===== src/rtl/fs_dither_sequencer.sv =====
// Floyd-Steinberg error-diffusion sequencer: walks an 8-bit image in SRAM
// in raster order, thresholds each pixel and spreads the error to E/SW/S/SE.
module fs_dither_sequencer #(
    parameter int IMAGEX           = 64,
    parameter int IMAGEY           = 64,
    parameter int RGB_SIZE         = 8,
    parameter int IMAGE_ADDR_WIDTH = $clog2(IMAGEX*IMAGEY),
    parameter int THRESHOLD        = 128
) (
    input  logic                        clk,
    input  logic                        rst,
    input  logic                        start,
    output logic                        busy,
    output logic                        done,
    output logic [IMAGE_ADDR_WIDTH-1:0] mem_addr,
    output logic                        mem_rd_en,
    output logic                        mem_wr_en,
    output logic [RGB_SIZE-1:0]         mem_wdata,
    input  logic [RGB_SIZE-1:0]         mem_rdata,
    output logic [IMAGE_ADDR_WIDTH-1:0] cur_addr
);

    localparam int AW = IMAGE_ADDR_WIDTH;
    localparam int XW = (IMAGEX > 1) ? $clog2(IMAGEX) : 1;
    localparam int YW = (IMAGEY > 1) ? $clog2(IMAGEY) : 1;
    localparam int PW = RGB_SIZE + 6;

    localparam logic [RGB_SIZE:0]      THR  = (RGB_SIZE+1)'(THRESHOLD);
    localparam logic signed [PW-1:0]   PMAX = PW'((2**RGB_SIZE) - 1);
    localparam logic [XW-1:0]          XMAX = XW'(IMAGEX - 1);
    localparam logic [YW-1:0]          YMAX = YW'(IMAGEY - 1);
    localparam logic [AW-1:0]          OFF_E  = AW'(1);
    localparam logic [AW-1:0]          OFF_SW = AW'(IMAGEX - 1);
    localparam logic [AW-1:0]          OFF_S  = AW'(IMAGEX);
    localparam logic [AW-1:0]          OFF_SE = AW'(IMAGEX + 1);

    typedef enum logic [2:0] {
        IDLE,
        RD_C,
        WB_C,
        RD_N,
        WB_N,
        NEXT,
        DONE
    } state_t;

    state_t                    state_q, state_d;
    logic [XW-1:0]             x_q, x_d;
    logic [YW-1:0]             y_q, y_d;
    logic [AW-1:0]             cur_q, cur_d;
    logic [1:0]                nbr_q, nbr_d;
    logic signed [RGB_SIZE:0]  err_q, err_d;
    logic [RGB_SIZE-1:0]       wdata_q;

    logic                      rd_raw, wr_raw;
    logic [AW-1:0]             addr_raw;
    logic [RGB_SIZE-1:0]       wval;

    logic                      last_x, last_y, first_x;
    logic [3:0]                nbr_valid;
    logic [2:0]                from_idx;
    logic                      found;
    logic [1:0]                pick;
    logic [AW-1:0]             nbr_addr;

    logic [RGB_SIZE-1:0]       pix_new;
    logic signed [RGB_SIZE:0]  err_new;
    logic [3:0]                weight;
    logic signed [PW-1:0]      err_ext, w_ext, prod, shifted, rd_ext, sum;
    logic [RGB_SIZE-1:0]       clamped;

    state_t                    adv_state;
    logic [XW-1:0]             adv_x;
    logic [YW-1:0]             adv_y;

    assign last_x  = (x_q == XMAX);
    assign last_y  = (y_q == YMAX);
    assign first_x = (x_q == '0);

    // Bit order is the diffusion order: E, SW, S, SE.
    assign nbr_valid[0] = !last_x;
    assign nbr_valid[1] = !last_y && !first_x;
    assign nbr_valid[2] = !last_y;
    assign nbr_valid[3] = !last_y && !last_x;

    assign from_idx = (state_q == WB_N) ? ({1'b0, nbr_q} + 3'd1) : 3'd0;

    always_comb begin
        found = 1'b0;
        pick  = 2'd0;
        for (int k = 3; k >= 0; k--) begin
            if (nbr_valid[k] && (3'(k) >= from_idx)) begin
                found = 1'b1;
                pick  = 2'(k);
            end
        end
    end

    always_comb begin
        nbr_addr = cur_q + OFF_E;
        weight   = 4'd7;
        case (nbr_q)
            2'd0: begin
                nbr_addr = cur_q + OFF_E;
                weight   = 4'd7;
            end
            2'd1: begin
                nbr_addr = cur_q + OFF_SW;
                weight   = 4'd3;
            end
            2'd2: begin
                nbr_addr = cur_q + OFF_S;
                weight   = 4'd5;
            end
            default: begin
                nbr_addr = cur_q + OFF_SE;
                weight   = 4'd1;
            end
        endcase
    end

    assign pix_new = ({1'b0, mem_rdata} >= THR) ? '1 : '0;
    assign err_new = {1'b0, mem_rdata} - {1'b0, pix_new};

    // Signed product, arithmetic shift floors toward -inf, then saturate.
    assign err_ext = {{(PW-RGB_SIZE-1){err_q[RGB_SIZE]}}, err_q};
    assign w_ext   = {{(PW-4){1'b0}}, weight};
    assign prod    = err_ext * w_ext;
    assign shifted = prod >>> 4;
    assign rd_ext  = {{(PW-RGB_SIZE){1'b0}}, mem_rdata};
    assign sum     = shifted + rd_ext;

    always_comb begin
        clamped = sum[RGB_SIZE-1:0];
        if (sum[PW-1]) begin
            clamped = '0;
        end else if (sum > PMAX) begin
            clamped = '1;
        end
    end

    always_comb begin
        adv_state = RD_C;
        adv_x     = x_q;
        adv_y     = y_q;
        if (!last_x) begin
            adv_x = x_q + XW'(1);
        end else if (!last_y) begin
            adv_x = '0;
            adv_y = y_q + YW'(1);
        end else begin
            adv_state = DONE;
        end
    end

    always_comb begin
        state_d  = state_q;
        x_d      = x_q;
        y_d      = y_q;
        cur_d    = cur_q;
        nbr_d    = nbr_q;
        err_d    = err_q;
        rd_raw   = 1'b0;
        wr_raw   = 1'b0;
        addr_raw = '0;
        wval     = wdata_q;
        unique case (state_q)
            IDLE: begin
                if (start) begin
                    x_d     = '0;
                    y_d     = '0;
                    cur_d   = '0;
                    nbr_d   = '0;
                    state_d = RD_C;
                end
            end
            RD_C: begin
                addr_raw = cur_q;
                rd_raw   = 1'b1;
                state_d  = WB_C;
            end
            WB_C, WB_N: begin
                wr_raw = 1'b1;
                if (state_q == WB_C) begin
                    addr_raw = cur_q;
                    wval     = pix_new;
                    err_d    = err_new;
                end else begin
                    addr_raw = nbr_addr;
                    wval     = clamped;
                end
                if (found) begin
                    nbr_d   = pick;
                    state_d = RD_N;
                end else begin
                    state_d = adv_state;
                    x_d     = adv_x;
                    y_d     = adv_y;
                    if (adv_state == RD_C) begin
                        cur_d = cur_q + AW'(1);
                    end
                end
            end
            RD_N: begin
                addr_raw = nbr_addr;
                rd_raw   = 1'b1;
                state_d  = WB_N;
            end
            DONE: begin
                state_d = IDLE;
            end
            default: begin
                state_d = IDLE;
            end
        endcase
    end

    // Strobes are masked by rst so an abort issues no access at that edge.
    assign mem_rd_en = rd_raw && !rst;
    assign mem_wr_en = wr_raw && !rst;
    assign mem_addr  = addr_raw;
    assign mem_wdata = mem_wr_en ? wval : wdata_q;
    assign cur_addr  = cur_q;
    assign busy      = (state_q != IDLE) && (state_q != DONE);
    assign done      = (state_q == DONE);

    always_ff @(posedge clk) begin
        if (rst) begin
            state_q <= IDLE;
            x_q     <= '0;
            y_q     <= '0;
            cur_q   <= '0;
            nbr_q   <= '0;
            err_q   <= '0;
            wdata_q <= '0;
        end else begin
            state_q <= state_d;
            x_q     <= x_d;
            y_q     <= y_d;
            cur_q   <= cur_d;
            nbr_q   <= nbr_d;
            err_q   <= err_d;
            wdata_q <= mem_wdata;
        end
    end

endmodule


===== config.mk =====
export PLATFORM = ihp-sg13g2
export DESIGN_NAME = fs_dither_sequencer
export DESIGN_NICKNAME = d
export VERILOG_FILES = /design/src/rtl/fs_dither_sequencer.sv
export SDC_FILE = /design/constraint.sdc
export NUM_CORES = 1
export LEC_CHECK = 0
export BUFFER_PORTS_ARGS = -buffer_cell sg13g2_buf_2
export CAP_MARGIN = 20
export CORE_ASPECT_RATIO = 1.25
export CORE_MARGIN = 22
export CORE_UTILIZATION = 32
export DETAILED_ROUTE_END_ITERATION = 12
export GPL_TIMING_DRIVEN = 0
export PLACE_DENSITY_LB_ADDON = 0.2
export SYNTH_ARGS = -nofsm -noshare
export SYNTH_HDL_FRONTEND = slang
export SYNTH_SLANG_ARGS = --single-unit

===== constraint.sdc =====
create_clock -name clk -period 3.2 [get_ports clk]
set_input_delay 0.64 -clock clk [delete_from_list [all_inputs] [get_ports clk]]
set_output_delay 0.64 -clock clk [all_outputs]
set_load 0.02 [all_outputs]

==> results of run 1 <==
==> routing by layer <==
layer,share of wire [%],routed length (microns),track usage [%]
Metal5,0,0,0
Metal4,4.3,1030,0.0491
Metal3,39,9250,9.72
Metal2,57,13700,19.7
==> state kept, by name, indices dropped and copies added, names as in the netlist <==
register and cells:
cur_addr 12, err_q 8, wdata_q 8, x_q 6
y_q 6, state_q 3, nbr_q 2
==> worst paths after layout <==
kind,startpoint,end
hold reg to reg,wdata_q[2]$_SDFF_PP0_,wdata_q[2]$_SDFF_PP0_
setup reg to reg,x_q[0]$_SDFFE_PP0P_,cur_addr[4]$_SDFFE_PP0P_
setup / recovery,err_q[5]$_SDFFE_PP0P_,mem_wdata[5]
hold / removal,wdata_q[2]$_SDFF_PP0_,wdata_q[2]$_SDFF_PP0_
==> what timing repair did <==
item	in CTS	in global routing
cloned	0	0
setup buffers	55	11
resized for setup	49	18
pin swaps	44	21
setup endpoints to repair	11	11
==> area by class of cell <==
cell class | count | area (sq um) | area share [%]
Clock inverter | 3 | 16.3 | 0.147
Buffer | 70 | 780 | 7.05
Clock buffer | 9 | 212 | 1.92
Multi-Input combinational cell | 594 | 5910 | 53.4
Inverter | 33 | 187 | 1.69
Tie cell | 45 | 327 | 2.95
Sequential cell | 45 | 2210 | 19.9
Timing Repair Buffer | 151 | 1430 | 12.9
==> layout by cell type (no fill, tap or decap), types with 7 or more instances in the layout <==
master    synthesis  layout
a221oi_1         12      12
inv_1            31      32
o21ai_1          87      87
a21oi_1          71      65
nor2b_1          29      27
buf_2             5      57
nand4_1          13      13
a22oi_1          24      24
dfrbpq_1         45      43
nor2_1           89      86
a21o_1           22      22
and2_1           39      39
nand3b_1         10      10
buf_1            46     131
nor3_1           35      30
nand2_1          44      43
buf_4            14      14
buf_8             7      24
nand3_1          26      26
mux2_1           14      13
xnor2_1          20      20
tiehi             1      45
or2_1             8       8
nand2b_1         15      15
a21oi_2           1       7
==> per-stage QoR <==
| step | power (W) | instance area, sq um | TNS (ns) |
|---|---|---|---|
| after floorplan | 0.00112 | 9260 | 0 |
| after global placement | 0.00123 | 9630 | -0.837 |
| after detailed placement | 0.00125 | 9970 | -3.03 |
| after CTS | 0.00168 | 10900 | -0.0114 |
| after global routing | 0.00177 | 11100 | -1.63 |
| final | 0.00169 | 11100 | -0.161 |
==> kinds of logic after synthesis <==
group                  synth area share [%]
XOR/XNOR                               3.57
buffers and inverters                  10.4
AO/OA/AOI/OAI                          24.2
other                                0.0812
AND/OR/NAND/NOR                        33.6
flip-flops                             24.7
multiplexers                           3.51
==> worst max-delay path: cells and delay by family (launching register included) <==
kind | cells | cell delay (ns)
and+or+nand+nor | 2 | 0.21
AOI/OAI and AO/OA | 8 | 1.15
buffers and inverters | 5 | 0.55
DFF | 1 | 0.19
muxes | 1 | 0.18
xor gates and xnor gates | 1 | 0.19
==> power by group through the flow <==
stage | registers, W | clock network [W] | logic (W)
finish | 0.000799 | 0.000371 | 0.000516
global route | 0.000799 | 0.000407 | 0.000566
CTS | 0.000798 | 0.000388 | 0.000496
detailed placement | 0.000806 | 0 | 0.000441
global placement | 0.000805 | 0 | 0.000420
floorplan | 0.000804 | 0 | 0.000318
==> flow_summary_export.csv, run 1 <==
group,metric,value,unit
outcome,status,"complete, but fails checks",
outcome,violations,"negative setup slack",
logic_synthesis,synth_commonest_cells,"nor2_1, o21ai_1, a21oi_1, buf_1, dfrbpq_1",
place,gp_congestion,0.490,
floorplan,ioPinCount,47,
timing,worst_slew_pin_slew,0.446,ns
logic_synthesis,synth_area_leaders,"dfrbpq_1, o21ai_1, nor2_1",
logic_synthesis,syn_area,8940,sq um
timing,maxSlewHeadroom,82.2,%
detailed_routing,vias_per_cell,6.14,
place,dp_slack,-0.472,ns
floorplan,start_util,32.3,%
floorplan,tap-cell-count,0,
cells_and_area,stdcell_count,950,
grt,grt_first_pass_wirelength,36400,microns
detailed_routing,wirelength,24000,microns
grt,grt_use_total,7.12,%
timing,drv_fanout,0,
setup_path,crit_fanout,8,
clocking,clk_latency,0.18,ns
setup_path,crit_type,"reg2out",
power,ir_worst_vdd,1.90,mV
logic_synthesis,ys.flop_type,"dfrbpq_1",
clocking,cts_tree,"done",
grt,antenna_found_initial,0,
cells_and_area,area_growth,23.8,%
detailed_routing,drt_pre_antenna_iters,5,
timing,finalCritPeriodShare,103,%
detailed_routing,num_vias,5833,
floorplan,dieHeight,231,microns
timing,fin_worst_skew,0.00508,ns
setup_path,crit_arrival,2.65,ns
setup_path,slowest_delay,0.28,ns
logic_synthesis,avgSynthCellArea,12.0,sq um
place,numPortBuffers,41,
clocking,cts_root_buf,"buf_8",
grt,grt_pass1_vias,5408,
timing,hold_violations,0,
setup_path,cp_slowest_cell,"a221oi_1",
detailed_routing,ant_nets,0,
clocking,htreeDepth,3,
detailed_routing,routedWlPerCell,25.3,microns
power,p_leak,1070,nW
power,switching_share,27.2,%
job,maxCapViolations,0,
setup_path,critical_path.cell_chain,"buf_1 > buf_4 > nor2b_1 > a21oi_2 > o21ai_1 > xnor2_1 > a221oi_1 > a221oi_1 > buf_2 > buf_1 > nand4_1 > a22oi_1 > a21o_1 > mux2_2 > a221oi_1 > a21oi_1 > buf_2",
setup_path,crit_required,2.56,ns
power,p_int,0.00123,W
setup_path,startpoint_type,"flip-flop",
logic_synthesis,yosys_warnings,1,
grt,grt-ovfl-total,0,
place,dp_cells,876,
logic_synthesis,synth_cells,745,
floorplan,rows,49,
power,power_density,152,nW/um^2
clocking,numCtsBuffers,9,
logic_synthesis,yosysTopAreaCell,"dfrbpq_1",
cells_and_area,num-fill-cells,1885,
timing,fmax,0.304,GHz
cells_and_area,layout-drive-gt1-share,14.8,%
power,p_switching,0.000459,W
detailed_routing,drt_iter0_markers,329,
floorplan,die_w,194,microns
logic_synthesis,synth_top_area_share,24.7,%
detailed_routing,route.detailed.drc,0,
timing,drv_slew,0,
timing,hold_slack,0.303,ns
clocking,cts_buffer_depth,2,
clocking,clkTransAtPathRegs,0.03,ns
logic_synthesis,synth.most_common_cell,"nor2_1",
timing,fin_ws,-0.0884,ns
setup_path,endpoint_kind,"output port",
setup_path,r2r_setup_slack,0.33,ns
cells_and_area,num_antenna_cells,0,
setup_path,r2r_cells,16,
logic_synthesis,synth_seq_cells,45,
clocking,ctsHoldBuffers,0,
timing,rsz0062_at_grt,"yes",
worst_hold_path,whs_path_depth,2,
timing,min_period,3.29,ns
power,pwr-share-clk,22.0,%
setup_path,crit_top_cell,"a221oi_1",
place,dpl.hpwl,18900,microns
logic_synthesis,synth.yosys.seq_area_share,24.7,%
power,pwr-share-seq,47.4,%
cells_and_area,finalCoreUtilization,40.0,%
cells_and_area,fin_nets,960,
grt,grt_max_degree,9,
clocking,cts_sinks,45,
floorplan,die_area,44700,sq um
floorplan,core,27600,sq um
worst_hold_path,min-delay-path-class,"reg2reg",
power,comb_power_share,30.6,%
timing,setup-violations-final,6,
logic_synthesis,synth_cell_types,39,
Note: power is estimated with default switching activity, not from simulation.
==> run 2, diff against run 1 <==
Settings changed: PLACE_DENSITY_LB_ADDON 0.2 to 0.12, REMOVE_ABC_BUFFERS set to 1.
==> run 2 against run 1 <==
  * The flow still finishes with violations (negative setup slack)
  * Hold slack improved by 0.00055 ns
  * Critical path depth up 2
  * Sequential cell count unchanged
  * First-iteration DRC count down 15%
  * Register-to-register slack got worse by 0.03 ns
  * Power down 1.8%
  * Via count decreased by 4.6%
  * Critical endpoint is now mem_wdata[3]
  * Sequential power about the same
  * Combinational power down 5.8%
  * Worst setup slack better by 0.020 ns
  * Die area stayed put
  * Core utilization down 1.5 points
==> flow_summary_export.csv, run 2 (synthesized netlist as in run 1, its figures left out) <==
group,metric,value,unit
timing,fin_worst_skew,0.00461,ns
worst_hold_path,min-delay-path-class,"reg2reg",
timing,finalCritPeriodShare,102,%
cells_and_area,seq_area,2210,sq um
power,p_leak,1090,nW
setup_path,slowest_delay,0.21,ns
detailed_routing,drt_pre_antenna_iters,5,
detailed_routing,drt_iter0_markers,280,
cells_and_area,fin_nets,932,
floorplan,core,27600,sq um
cells_and_area,area_growth,19.1,%
floorplan,ioPinCount,47,
cells_and_area,multi_input_area,5900,sq um
timing,worst_slew_pin_slew,0.269,ns
grt,grt-ovfl-total,0,
grt,grt_pass1_vias,5418,
place,gp_congestion,0.479,
place,place_area,9510,sq um
cells_and_area,largest_reg_flops,12,
grt,grt_first_pass_wirelength,35300,microns
place,numPortBuffers,46,
grt,grt_max_degree,9,
detailed_routing,ant_nets,0,
setup_path,critical_path.cell_chain,"buf_8 > buf_1 > nor2b_2 > nand2b_1 > a22oi_1 > buf_2 > buf_1 > nor4_2 > a21o_1 > a221oi_1 > nand3_1 > and4_1 > a221oi_1 > buf_2 > buf_8 > a21oi_2 > nor3_2 > a221oi_1 > buf_2",
floorplan,tap-cell-count,0,
floorplan,start_util,32.3,%
timing,drv_fanout,0,
cells_and_area,num_antenna_cells,0,
place,dpl.hpwl,17200,microns
setup_path,cp_slowest_cell,"a221oi_1",
detailed_routing,wl_metal4,706,microns
outcome,violations,"negative setup slack",
timing,rsz0062_at_grt,"yes",
clocking,cts_root_buf,"buf_8",
floorplan,dieHeight,231,microns
cells_and_area,layout-drive-gt1-share,15.1,%
timing,fin_ws,-0.0687,ns
cells_and_area,num-fill-cells,1902,
setup_path,crit_fanout,5,
timing,min_period,3.27,ns
cells_and_area,final_area,10700,sq um
timing,hold_slack,0.304,ns
clocking,numCtsBuffers,9,
clocking,cts_sinks,45,
setup_path,crit_type,"reg2out",
floorplan,rows,49,
clocking,clkTransAtPathRegs,0.03,ns
grt,antenna_found_initial,0,
grt,grt_use_total,6.72,%
clocking,ctsHoldBuffers,0,
floorplan,die_area,44700,sq um
power,power_density,155,nW/um^2
outcome,status,"complete, but fails checks",
setup_path,crit_required,2.56,ns
setup_path,crit_family,"compound AO/OA/AOI/OAI gates",
clocking,htreeDepth,3,
detailed_routing,drt-metal2-wl,12800,microns
setup_path,crit_arrival,2.63,ns
job,maxCapViolations,0,
detailed_routing,routedWlPerCell,24.3,microns
place,dp_slack,-0.776,ns
timing,fmax,0.306,GHz
detailed_routing,num_vias,5565,
floorplan,die_w,194,microns
timing,hold_violations,0,
power,ir_worst_vdd,2.19,mV
detailed_routing,route.detailed.drc,0,
timing,setup-violations-final,8,
setup_path,endpoint_kind,"output port",
detailed_routing,route.metal3.wl,8960,microns
power,total_power,0.00165,W
clocking,clk_latency,0.18,ns
detailed_routing,wirelength,22400,microns
cells_and_area,final_cell_mix,"buf_1, o21ai_1, nor2_1, buf_2, a21oi_1",
timing,maxSlewHeadroom,89.3,%
clocking,cts_tree,"done",
timing,drv_slew,0,
setup_path,path_buf_inv,7,
setup_path,startpoint_type,"flip-flop",
detailed_routing,vias_per_cell,6.04,
cells_and_area,layout_commonest_cell,"buf_1",
clocking,cts_buffer_depth,2,
-- run 2: cell types whose count changed in the layout (fill, tap and decap cells not counted), sizes merged --
cell  previous run  this run
buf            230       202
-- run 2: stage by stage --
step | utilization (%) | setup TNS [ns] | instances
finish | 38.5 | -0.456 | 922
global route | 38.5 | -1.79 | 922
CTS | 37.7 | -0.0149 | 903
detailed placement | 34.4 | -6.40 | 842
global placement | 32.3 | -32.41 | 763
floorplan | - | -0.0358 | 717
-- run 2: power by group --
part | internal, W | total [W] | switching, W
clock | 0.000210 | 0.000367 | 0.000156
combinational | 0.000209 | 0.000486 | 0.000277
sequential | 0.000793 | 0.000802 | 0.00000939
total | 0.00121 | 0.00165 | 0.000443
-- run 2: worst paths after layout --
check / from / end / slack [ns] / cells after the start
min reg2reg: y_q[5]$_SDFFE_PP0P_ / y_q[5]$_SDFFE_PP0P_ / 0.30 / 2
min: y_q[5]$_SDFFE_PP0P_ / y_q[5]$_SDFFE_PP0P_ / 0.30 / 2
max reg2reg: state_q[1]$_SDFFE_PP0P_ / x_q[2]$_SDFFE_PP0P_ / 0.30 / 18
max: err_q[3]$_SDFFE_PP0P_ / mem_wdata[3] / -0.07 / 19
-- run 2: tightest hold or removal path, cell delays in order (launching register included) --
cell and delay, ns:
dfrbpq_1 0.18, inv_1 0.03, a221oi_1 0.06
-- run 2: routing by layer --
layer | track usage [%] | share of wire [%]
Metal4 | 0.0983 | 3.1
Metal2 | 17.9 | 57
Metal3 | 9.67 | 40
Metal5 | 0 | 0
-- run 2: repair_timing --
item / 4_1_cts / 5_1_grt
pin swaps: 34 / 29
gates cloned: 0 / 0
endpoints found under the hold margin: 0 / 0
setup buffers: 52 / 20
gates resized for setup: 59 / 16
setup endpoints to repair: 25 / 18
-- run 2: cell type report --
class	count	area share, %
clock buffers	9	1.99
inverters	33	1.75
multi-input cells	594	55.4
clock inverters	3	0.153
repair buffers	193	16.8
flip-flops and latches	45	20.8
tie cells	45	3.07
==> run 3, diff against run 2 <==
Settings changed: SKIP_CTS_REPAIR_TIMING set to 1.
Clock period 3.2 ns to 3.3 ns, I/O delays scaled along.
==> run 3 against run 2 <==
  * The run now ends clean
  * Via count is 0.97% lower
  * Sequential cell count stayed put
  * Sequential share of layout area is 0.50 points higher
  * Clock skew hardly changed
  * Routed wire length is 1.9% lower
  * Global-route usage is 0.21 points lower
  * Critical path depth is 1 higher
  * Power is 4.4% lower
  * Worst setup slack better by 0.092 ns
  * Register-to-register slack better by 0.02 ns
  * First-iteration DRC count is 8.2% lower
  * Core utilization is 0.91 points lower
  * Highest routed layer unchanged
==> flow_summary_export.csv, run 3 (synthesized netlist as in run 1, its figures left out) <==
group,metric,value,unit
power,total_power,0.00158,W
setup_path,slowest_delay,0.23,ns
cells_and_area,num-fill-cells,1912,
floorplan,tap-cell-count,0,
clocking,clkTransAtPathRegs,0.03,ns
job,maxCapViolations,0,
timing,min_period,3.28,ns
setup_path,r2r_setup_slack,0.32,ns
place,dpl.hpwl,17200,microns
setup_path,crit_arrival,2.62,ns
setup_path,path_buf_inv,8,
setup_path,regToRegStartpoint,"state_q[1]$_SDFFE_PP0P_",
power,p_switching,0.000422,W
detailed_routing,wirelength,22000,microns
cells_and_area,stdcell_count,897,
power,switching_share,26.7,%
cells_and_area,num_antenna_cells,0,
setup_path,endpoint_kind,"output port",
outcome,status,"finished clean",
floorplan,ioPinCount,47,
power,comb_power_share,28.6,%
grt,grt-busiest-layer,"Metal2",
power,p_int,0.00116,W
detailed_routing,drt_pre_antenna_iters,4,
grt,grtUsagemetal3,9.48,%
timing,hold_violations,0,
setup_path,crit_top_cell,"buf_2",
floorplan,start_util,32.3,%
timing,setup-violations-final,0,
place,numPortBuffers,46,
setup_path,crit_required,2.64,ns
cells_and_area,area_growth,16.3,%
timing,drv_slew,0,
detailed_routing,vias_per_cell,6.14,
worst_hold_path,min_to,"y_q[5]$_SDFFE_PP0P_",
setup_path,r2r-end,"cur_addr[0]$_SDFFE_PP0P_",
timing,maxSlewHeadroom,88.3,%
detailed_routing,routedWlPerCell,24.5,microns
worst_hold_path,whs_path_depth,2,
clocking,numCtsBuffers,9,
grt,grt_pass1_vias,5198,
clocking,cts_buffer_depth,2,
power,power_density,152,nW/um^2
setup_path,startpoint_type,"flip-flop",
clocking,clk_latency,0.18,ns
detailed_routing,ant_nets,0,
floorplan,dieHeight,231,microns
clocking,cts_tree,"done",
cells_and_area,seq_area,2210,sq um
timing,fin_setup_tns,0,ns
floorplan,die_w,194,microns
cells_and_area,layout-drive-gt1-share,15.1,%
setup_path,crit_family,"buffers and inverters",
clocking,cts_sinks,45,
worst_hold_path,min-delay-path-class,"reg2reg",
cells_and_area,multi_input_area,5900,sq um
setup_path,critical_path.cell_chain,"buf_8 > buf_8 > nor2b_2 > o21ai_1 > and4_2 > a22oi_1 > buf_2 > a221oi_1 > buf_2 > o21ai_1 > a21o_1 > or2_2 > a221oi_1 > buf_2 > buf_2 > a21oi_2 > nor3_2 > buf_8 > a221oi_1 > buf_2",
grt,grt_first_pass_wirelength,34100,microns
timing,finalCritPeriodShare,99.3,%
cells_and_area,finalCoreUtilization,37.6,%
floorplan,die_area,44700,sq um
cells_and_area,layout_commonest_cell,"o21ai_1",
clocking,htreeDepth,3,
worst_hold_path,hp-start,"y_q[5]$_SDFFE_PP0P_",
floorplan,rows,49,
timing,fin_worst_skew,0.00506,ns
clocking,cts_root_buf,"buf_8",
place,gp_congestion,0.479,
setup_path,cp_slowest_cell,"and4_2",
detailed_routing,route.detailed.drc,0,
cells_and_area,final_cell_mix,"o21ai_1, nor2_1, buf_1, buf_2, a21oi_1",
grt,metal2_usage,17.3,%
power,ir_worst_vdd,1.88,mV
power,p_leak,1100,nW
cells_and_area,fin_nets,907,
grt,grt_use_metal4,0,%
power,pwr-share-clk,22.4,%
grt,grt_max_degree,9,
timing,fmax,0.305,GHz
detailed_routing,drt_iter0_markers,257,
grt,grt_use_total,6.50,%
cells_and_area,largest_reg_flops,12,
power,pwr-share-seq,49.0,%
setup_path,r2r_cells,18,
setup_path,crit_fanout,8,
timing,worst_slew_pin_slew,0.294,ns
grt,antenna_found_initial,0,
timing,drv_fanout,0,
setup_path,crit_type,"reg2out",
detailed_routing,num_vias,5511,
timing,rsz0062_at_grt,"yes",
grt,grt-ovfl-total,0,
floorplan,core,27600,sq um
place,dp_cells,842,
[run 3: changes by cell type in the layout (fill, tap and decap cells not counted)]
| cell | before | now |
|---|---|---|
| nor2_2 | 3 | 4 |
| a21oi_2 | 8 | 4 |
| buf_1 | 106 | 85 |
| nor2_1 | 87 | 86 |
| mux2_1 | 14 | 13 |
| buf_4 | 2 | 3 |
| nor3_1 | 34 | 32 |
| buf_2 | 71 | 69 |
| mux2_2 | 3 | 4 |
| nor3_2 | 2 | 4 |
| buf_8 | 22 | 20 |
| buf_16 | 1 | 0 |
| a21oi_1 | 64 | 68 |
[run 3: metrics by stage]
stage	cell area (sq um)	setup WS, ns	hold WS (ns)
6_report	10400	0.0238	0.304
5_1_grt	10400	-0.159	0.332
4_1_cts	9730	-0.913	0.306
3_5_place_dp	9510	-0.696	0.296
3_3_place_gp	8930	-1.38	0.291
2_1_floorplan	8510	0.0442	0.274
[run 3: worst min-delay path: stages (launching register included)]
cell and delay, ns:
dfrbpq_1 0.18, inv_1 0.03, a221oi_1 0.06
[run 3: routing by layer]
layer | vias to the layer above | routed length [microns]
Metal2 | 2523 | 12500
Metal4 | 0 | 642
Metal5 | - | 0
Metal1 | 2864 | -
Metal3 | 124 | 8900
[run 3: how the worst max path moves through the flow]
stage | startpoint | end | slack [ns] | cells after the start
2_1_floorplan | nbr_q[1]$_SDFFE_PP0P_ | mem_wdata[6] | 0.04 | 12
3_3_place_gp | state_q[1]$_SDFFE_PP0P_ | x_q[2]$_SDFFE_PP0P_ | -1.38 | 6
3_5_place_dp | nbr_q[1]$_SDFFE_PP0P_ | mem_wdata[6] | -0.70 | 16
4_1_cts | nbr_q[1]$_SDFFE_PP0P_ | mem_wdata[6] | -0.91 | 16
5_1_grt | err_q[6]$_SDFFE_PP0P_ | mem_wdata[3] | -0.16 | 19
6_report | nbr_q[1]$_SDFFE_PP0P_ | mem_wdata[3] | 0.02 | 20
[run 3: area by class of cell]
class,instances,area share (%)
Sequential cell,45,21.3
Clock inverter,3,0.157
Timing Repair Buffer,168,14.9
Multi-Input combinational cell,594,56.7
Inverter,33,1.80
Tie cell,45,3.14
Clock buffer,9,2.04
[run 3: power by group through the flow]
stage | clock network, W | logic [W] | registers, W
3_3_place_gp | 0 | 0.000338 | 0.000811
5_1_grt | 0.000392 | 0.000500 | 0.000777
3_5_place_dp | 0 | 0.000394 | 0.000782
2_1_floorplan | 0 | 0.000249 | 0.000800
6_report | 0.000355 | 0.000452 | 0.000776
4_1_cts | 0.000368 | 0.000396 | 0.000774
